[src/rtl/frame_pkg.sv]
// Shared definitions for the 1011-sync serial link (transmitter and receiver).
package frame_pkg;

    // Transmit FSM phases, in line order
    typedef enum logic [2:0] {
        StIdle,
        StSync,
        StData,
        StParity,
        StGap
    } state_e;

    // Default sync pattern, sent MSB-first; the receiver hunts for the same value
    localparam int unsigned SyncWDefault = 4;
    localparam logic [SyncWDefault-1:0] SyncDefault = 4'b1011;

endpackage

[src/rtl/frame_tx_piso.sv]
// Parallel-in/serial-out shift register. Holds {sync, payload} for one frame and
// shifts it out MSB-first, filling with zeros.
module frame_tx_piso #(
    parameter int unsigned W = 12
) (
    input  logic         clk,
    input  logic         rst,
    input  logic         load_i,
    input  logic         shift_i,
    input  logic [W-1:0] data_i,
    // MSB as it will be after this edge; lets the owner register it in step
    output logic         msb_o
);

    logic [W-1:0] sh_q, sh_d;

    // Load has priority over shift
    always_comb begin
        sh_d = sh_q;
        if (load_i) begin
            sh_d = data_i;
        end else if (shift_i) begin
            sh_d = {sh_q[W-2:0], 1'b0};
        end
    end

    // Shift register state
    always_ff @(posedge clk) begin
        if (rst) begin
            sh_q <= '0;
        end else begin
            sh_q <= sh_d;
        end
    end

    assign msb_o = sh_d[W-1];

endmodule

[src/rtl/frame_tx.sv]
// Serial frame transmitter: sync, payload MSB-first, even parity, one gap bit.
// Accepts one payload word per frame over a valid/ready handshake.
module frame_tx
    import frame_pkg::*;
#(
    parameter int unsigned        DATA_W = 8,
    parameter int unsigned        SYNC_W = SyncWDefault,
    parameter logic [SYNC_W-1:0]  SYNC   = SyncDefault
) (
    input  logic              clk,
    input  logic              rst,
    input  logic [DATA_W-1:0] in_data,
    input  logic              in_valid,
    output logic              in_ready,
    output logic              out,
    output logic              out_valid,
    output logic              frame_done
);

    localparam int unsigned MaxW = (SYNC_W > DATA_W) ? SYNC_W : DATA_W;
    localparam int unsigned CntW = $clog2(MaxW);
    localparam int unsigned ShW  = SYNC_W + DATA_W;
    localparam logic [CntW-1:0] SyncLast = CntW'(SYNC_W - 1);
    localparam logic [CntW-1:0] DataLast = CntW'(DATA_W - 1);

    state_e          state_q, state_d;
    logic [CntW-1:0] cnt_q, cnt_d;
    logic            parity_q, parity_d;
    logic            out_q, out_d;
    logic            out_valid_q, out_valid_d;
    logic            in_ready_q, in_ready_d;
    logic            frame_done_q, frame_done_d;

    logic            xfer;
    logic            sh_load;
    logic            sh_shift;
    logic            sh_msb;

    assign xfer = in_valid && in_ready_q;

    frame_tx_piso #(
        .W (ShW)
    ) u_piso (
        .clk     (clk),
        .rst     (rst),
        .load_i  (sh_load),
        .shift_i (sh_shift),
        .data_i  ({SYNC, in_data}),
        .msb_o   (sh_msb)
    );

    // Next state, counter, and registered-output values derived from the next state
    always_comb begin
        state_d  = state_q;
        cnt_d    = cnt_q;
        parity_d = parity_q;
        sh_load  = 1'b0;
        sh_shift = 1'b0;

        unique case (state_q)
            StIdle: begin
                if (xfer) begin
                    state_d = StSync;
                    cnt_d   = SyncLast;
                end
            end
            StSync: begin
                // Shift on the last sync bit too, bringing the payload MSB up
                sh_shift = 1'b1;
                if (cnt_q == '0) begin
                    state_d = StData;
                    cnt_d   = DataLast;
                end else begin
                    cnt_d = cnt_q - 1'b1;
                end
            end
            StData: begin
                if (cnt_q == '0) begin
                    state_d = StParity;
                    cnt_d   = '0;
                end else begin
                    sh_shift = 1'b1;
                    cnt_d    = cnt_q - 1'b1;
                end
            end
            StParity: begin
                state_d = StGap;
                cnt_d   = '0;
            end
            StGap: begin
                if (xfer) begin
                    state_d = StSync;
                    cnt_d   = SyncLast;
                end else begin
                    state_d = StIdle;
                    cnt_d   = '0;
                end
            end
            default: begin
                state_d = StIdle;
                cnt_d   = '0;
            end
        endcase

        if (xfer) begin
            sh_load  = 1'b1;
            parity_d = ^in_data;
        end

        out_valid_d  = (state_d == StSync) || (state_d == StData) || (state_d == StParity);
        in_ready_d   = (state_d == StIdle) || (state_d == StGap);
        frame_done_d = (state_d == StGap);

        if ((state_d == StSync) || (state_d == StData)) begin
            out_d = sh_msb;
        end else if (state_d == StParity) begin
            out_d = parity_q;
        end else begin
            out_d = 1'b0;
        end
    end

    // State, counter, parity and output registers; reset drops any frame in flight
    always_ff @(posedge clk) begin
        if (rst) begin
            state_q      <= StIdle;
            cnt_q        <= '0;
            parity_q     <= 1'b0;
            out_q        <= 1'b0;
            out_valid_q  <= 1'b0;
            in_ready_q   <= 1'b0;
            frame_done_q <= 1'b0;
        end else begin
            state_q      <= state_d;
            cnt_q        <= cnt_d;
            parity_q     <= parity_d;
            out_q        <= out_d;
            out_valid_q  <= out_valid_d;
            in_ready_q   <= in_ready_d;
            frame_done_q <= frame_done_d;
        end
    end

    assign out        = out_q;
    assign out_valid  = out_valid_q;
    assign in_ready   = in_ready_q;
    assign frame_done = frame_done_q;

endmodule

[config.mk]
export PLATFORM = ihp-sg13g2
export DESIGN_NAME = frame_tx
export DESIGN_NICKNAME = d
export VERILOG_FILES = /design/src/rtl/frame_pkg.sv /design/src/rtl/frame_tx_piso.sv /design/src/rtl/frame_tx.sv
export SDC_FILE = /design/constraint.sdc
export NUM_CORES = 1
export LEC_CHECK = 0
export ABC_AREA = 1
export CAP_MARGIN = 20
export CELL_PAD_IN_SITES_DETAIL_PLACEMENT = 1
export CELL_PAD_IN_SITES_GLOBAL_PLACEMENT = 1
export CORE_UTILIZATION = 29
export DETAILED_ROUTE_END_ITERATION = 8
export DONT_BUFFER_PORTS = 1
export HOLD_SLACK_MARGIN = 0.05
export PLACE_DENSITY = 0.49
export SLEW_MARGIN = 40
export SYNTH_ARGS = -nofsm -noshare
export SYNTH_HDL_FRONTEND = slang
export SYNTH_HIERARCHICAL = 1
export SYNTH_SLANG_ARGS = --single-unit
[constraint.sdc]
create_clock -name clk -period 2 [get_ports clk]
set_clock_uncertainty 0.05 [all_clocks]
set_input_delay 0.4 -clock clk [delete_from_list [all_inputs] [get_ports clk]]
set_output_delay 0.4 -clock clk [all_outputs]
set_load 0.01 [all_outputs]
==> flow_summary.toml, run 1 <==
[outcome]
run_status = "finished clean"

[setup_path]
cp_cell_sequence = "nor3_2 > inv_1 > o21ai_1 > buf_1 > nand2_1 > nand2_1 > nand2_1 > a21oi_1"
critical_path_class = "flip-flop to flip-flop"
critical_path.startpoint_type = "flip-flop"
worst_ep_required_time_ps = 2020
critPathBufInv = 2
worstSetupEndpointType = "flip-flop"
critPathArrivalTime_ps = 1420
crit_top_cell = "nand2_1"
slowest_stage = "o21ai_1"
crit_path_max_incr_delay_ps = 270
worstPathMaxFanout = 8
path_delay_family = "simple AND/OR/NAND/NOR gates"

[timing]
worst_pin_slew_ps = 325.7
hold-worst-slack_ps = 208.8
drv_fanout = 0
setup_tns_ps = 0
timing_limited_maximum_frequency_mhz = 711.7
final_period_util = 0.7025
worst_slew_margin_rel = 0.8701
setup_repair_after_global_routing_missed_its_margin = "no"
timing.final.hold_violations = 0
final_period_minus_worst_setup_slack_ps = 1405
finalSetupViolCount = 0
final-max-slew-violation-count = 0

[drt]
route.detailed.vias_per_inst = 5.036
ant_nets = 0
avgRoutedWirePerCell_um = 20.29
first_pass_iters = 4
detailedRoute.firstIterationViolations = 30
drt_wl_total_um = 3936
post-route-drc-count = 0
route.vias.total = 977

[floorplanning]
core_um2 = 7720
n_tap_cell = 0
die-height_um = 124.3
die_width_um = 124.3
fp.dieArea_um2 = 15450
num_rows = 23
io_pins = 15
initial_core_util = 0.2994

[hold_path]
min-delay-path-class = "primary input to flip-flop"

[clocking]
clockRootBuffer = "buf_4"
cts.reportedPaths.clkPinSlew_ps = 50
post_cts.resized_instances = 0
worstSkewPairLatency_ps = 190
clock_tree.buffer_depth = 2
post_cts.repair.setup_buffers = 0
clock_tree_from_tritoncts = "built"
cts.hold.buffers_added = 0
num_clock_sinks = 22
cts_made_buffers = 5
clock_h_tree_levels = 2

[logic_synthesis]
netlist_area_um2 = 2312
synth_cells = 162
ys.warnings.count = 4
synth.yosys.seq_area_share = 0.4663
ys_seq_elements = 22
synth_top_area_share = 0.4663
ys_top_cells_by_area = "dfrbpq_1 (47%), nand2_1 (14%), nor2b_1 (8.2%)"
netlist-cell-type-count = 25
post_synth.cell_area_avg_um2 = 14.27
netlist.top_cell.by_area = "dfrbpq_1"

[global_route]
number_of_antenna_violations_at_the_first_check_in_global_routing = 0
grtUsagemetal4 = 0
global_route.peak_usage_layer = "Metal2"
global_route.usage.metal3 = 0.05810
grtUsagemetal2 = 0.1024
grt_pass1_vias = 1081
first_pass_grt_wire_length_um = 6616
pin_count_of_the_biggest_net_entering_global_routing = 15
grt_overflow = 0
gr-usage-all-layers = 0.03871

[job]
max-cap-violations = 0

[pwr]
powerDensity_nw_per_um2 = 538.2
max-vdd-ir-drop_v = 0.002297
leakage_power_total_uw = 0.3096

[layout]
finalNetCount = 205
post_route_cells_drive_above_1_share = 0.06701
antenna-diode-count = 0
area_growth_from_synthesis_to_final_layout_pct = 9.655

[place]
placer_congestion = 0.4701
number_of_buffers_added_on_ports = 0
detailed_place_hpwl_um = 3067
==> where the power goes <==
part / internal, uW / total (uW) / switching, uW
registers: 752 / 800 / 48.4
clock network: 95.2 / 197 / 102
logic: 130 / 367 / 236
==> cell type report <==
type | count | area, um^2
Clock buffer | 5 | 72.58
Clock inverter | 2 | 10.89
Fill cell | 588 | 5186
Inverter | 12 | 74.39
Multi-Input combinational cell | 120 | 1060
Sequential cell | 22 | 1078
Tie cell | 26 | 188.7
Timing Repair Buffer | 7 | 50.80
==> worst reg2reg max path, stage by stage, from the launching register on <==
cell and delay, ps:
dfrbpq_1 240, nor3_2 150, inv_1 50, o21ai_1 270, buf_1 250, nand2_1 90
nand2_1 50, nand2_1 60, a21oi_1 70
==> placed cells by master, fill, tap and decap left out, types with 3 or more instances in the layout <==
master	synthesis	routed
o21ai_1	4	4
dfrbpq_1	22	22
nand2_1	44	44
nor2_1	9	9
inv_1	9	11
nor2b_1	21	21
xnor2_1	6	6
tiehi	2	25
nand3_1	10	10
xor2_1	3	3
buf_1	1	7
buf_4	1	5
a21oi_1	12	12
==> metrics by stage <==
| step | cell area [um^2] | std cells | setup slack [ps] | util | power (uW) |
|---|---|---|---|---|---|
| 3_5_place_dp | 2451 | 187 | 570.5 | 0.3175 | 1183 |
| 3_3_place_gp | 2451 | 187 | 582.3 | 0.3175 | 1178 |
| 2_1_floorplan | 2478 | 185 | 780.0 | - | 1121 |
| 4_1_cts | 2535 | 194 | 560.9 | 0.3283 | 1386 |
| 6_report | 2535 | 194 | 594.9 | 0.3283 | 1364 |
| 5_1_grt | 2535 | 194 | 378.1 | 0.3283 | 1466 |
==> Yosys cell counts <==
cell and number:
nand2b_1 2, inv_4 1, nand3_1 10, inv_1 9, buf_8 2, buf_1 1
nand2_1 44, dfrbpq_1 22, buf_4 1, tielo 1, inv_2 2, xor2_1 3
xnor2_1 6, nor3_1 2, nor2b_1 21, o21ai_1 4, buf_2 1, nor3_2 1
tiehi 2, a22oi_1 1, a21oi_1 12, nor2_1 9, nor4_1 1, nor2_2 2
nand2_2 2
==> metal layers <==
layer   routed length (um)  part of all wire
Metal5                   0                 0
Metal4                   5            0.0013
Metal3                1600              0.41
Metal2                2331              0.59
==> flip-flops by register name (all words and copies together), names as in the netlist <==
signal / flops
u_piso/sh_q: 12
cnt_q: 3
state_q: 2
frame_done: 1
in_ready: 1
out: 1
out_valid: 1
parity_q: 1
==> logic make-up after synthesis <==
| family | share of synthesized area |
|---|---|
| AO/OA/AOI/OAI | 0.06749 |
| XOR/XNOR | 0.05652 |
| buffers and inverters | 0.06594 |
| AND/OR/NAND/NOR | 0.3344 |
| other | 0.009419 |
| flip-flops | 0.4663 |
==> worst paths after layout <==
kind / end / cells past startpoint / slack, ps / from
min reg2reg: u_piso/sh_q[6] / 2 / 260 / u_piso/sh_q[6]
min: state_q[0] / 1 / 210 / rst
max: u_piso/sh_q[6] / 8 / 590 / frame_done
max reg2reg: u_piso/sh_q[6] / 8 / 590 / frame_done
No activity file was read; power rests on OpenSTA's default activity.
==> inputs of run 2 (changes only) <==
clock period = 1.4 ns   (was 2 ns; I/O delays follow)
==> flow_summary.toml, run 2 (synthesis gave the netlist of run 1 again) <==
[outcome]
run_status = "finished clean"

[timing]
worst_slew_margin_rel = 0.8926
worst_pin_slew_ps = 269.3
setup_tns_ps = 0
timing.final.hold_violations = 0
final-max-slew-violation-count = 0
drv_fanout = 0
final_period_util = 0.8827
finalSetupViolCount = 0
timing_limited_maximum_frequency_mhz = 809.2
postLayoutSetupSlackWorst_ps = 164.3
final_period_minus_worst_setup_slack_ps = 1236

[hold_path]
worstHoldEndpoint = "u_piso/sh_q[6]"
worst_hold_start = "rst"
whs_path_depth = 1
min-delay-path-class = "primary input to flip-flop"

[setup_path]
crit_path_from = "state_q[1]"
critical_path_class = "flip-flop to flip-flop"
worstPathMaxFanout = 6
worstSetupEndpointType = "flip-flop"
critPathArrivalTime_ps = 1260
critical_path.startpoint_type = "flip-flop"
worst_r2r_startpoint = "state_q[1]"
reg2reg_slack_ps = 160
r2r-end = "u_piso/sh_q[4]"
worstRegToRegCells = 9
worst_ep_required_time_ps = 1430

[layout]
largest_register_by_flop_count = "u_piso/sh_q"
final_cell_mix = "nand2_1 (44), tiehi (25), dfrbpq_1 (22)"
antenna-diode-count = 0
mostFrequentLayoutCell = "nand2_1"
final_core_utilization = 0.3363
layout.cells.non_filler = 202
area_growth_from_synthesis_to_final_layout_pct = 12.32
largestRegisters = "u_piso/sh_q (12), cnt_q (3), state_q (2)"
finalNetCount = 213
largest_register_ff_count = 12
post_route_cells_drive_above_1_share = 0.07426

[pwr]
powerDensity_nw_per_um2 = 764.5
comb_power_share = 0.281
clkPwrFrac = 0.142
max-vdd-ir-drop_v = 0.005548
leakage_power_total_uw = 0.3051
netSwitchingFraction = 0.2810
fin_total_pwr_uw = 1985
power.share.sequential = 0.577
power_switching_uw = 557.8
p_int_uw = 1427

[drt]
first_pass_iters = 3
route.vias.total = 1023
routedLengthmetal2_um = 2435
wl_metal4_um = 0
ant_nets = 0
drt_wl_total_um = 4102
route.detailed.vias_per_inst = 5.064
post-route-drc-count = 0
metal3RoutedLength_um = 1667
avgRoutedWirePerCell_um = 20.31
detailedRoute.firstIterationViolations = 30

[clocking]
worstSkewPairLatency_ps = 190
clock_tree_from_tritoncts = "built"
clockRootBuffer = "buf_4"
cts_made_buffers = 5
clock_h_tree_levels = 2
clock_tree.buffer_depth = 2
num_clock_sinks = 22
cts.hold.buffers_added = 0
cts.reportedPaths.clkPinSlew_ps = 50

[floorplanning]
io_pins = 15
num_rows = 23
initial_core_util = 0.2994
core_um2 = 7720
die-height_um = 124.3
die_width_um = 124.3
n_tap_cell = 0
fp.dieArea_um2 = 15450

[place]
dpl_cells = 193
number_of_buffers_added_on_ports = 0
place_ws_ps = 132.7
placer_congestion = 0.4763
detailed_place_hpwl_um = 3260

[job]
max-cap-violations = 0

[global_route]
number_of_antenna_violations_at_the_first_check_in_global_routing = 0
gr-usage-all-layers = 0.04009
first_pass_grt_wire_length_um = 6753
grt_overflow = 0
grt_pass1_vias = 1087
pin_count_of_the_biggest_net_entering_global_routing = 15
[run 2: cell count changes in the layout (fill, tap and decap cells not counted), sizes merged]
cell	change
buf	+8
[run 2: repair_timing]
item / in CTS / in global routing
endpoints found under the setup margin: 0 / 6
hold endpoints to repair: 0 / 0
gates resized for setup: 0 / 1
setup buffers: 0 / 2
[run 2: worst max-delay path by stage]
stage	to	slack, ps
final	u_piso/sh_q[4]	160
after global routing	u_piso/sh_q[5]	-8
after CTS	u_piso/sh_q[6]	110
after detailed placement	u_piso/sh_q[6]	130
after global placement	u_piso/sh_q[1]	170
after floorplan	out	180
[run 2: through the flow]
step	cell area [um^2]	hold slack (ps)
after floorplan	2478	225.1
final	2596	89.21
after global placement	2497	233.7
after detailed placement	2497	247.2
after CTS	2580	84.18
after global routing	2596	67.77
[run 2: layer usage]
metal	GRT usage	share of wire
Metal3	0.06061	0.41
Metal4	0	0
Metal2	0.1055	0.59
Metal5	0	0
[run 2: power groups by stage]
stage | sequential, uW | clock, uW | combinational [uW]
CTS | 1150 | 298 | 559
global placement | 1160 | 0 | 548
global route | 1160 | 322 | 655
floorplan | 1140 | 0 | 463
finish | 1140 | 282 | 559
detailed placement | 1160 | 0 | 558
[run 2: final cells by class]
| type | instances | area (um^2) |
|---|---|---|
| inverter | 12 | 74.39 |
| tie | 26 | 188.7 |
| multi-input combinational | 120 | 1060 |
| fill | 599 | 5124 |
| sequential | 22 | 1078 |
| clock buffer | 5 | 72.58 |
| clock inverter | 2 | 10.89 |
| timing repair buffer | 15 | 112.5 |
[run 2: critical path, cell delays in order, from the launching register on]
cell,delay [ps]
dfrbpq_1,220
inv_4,40
nor3_2,100
inv_1,50
o21ai_1,240
buf_1,180
nand3_1,110
nand2_1,50
nor2b_1,30
nor2b_1,50
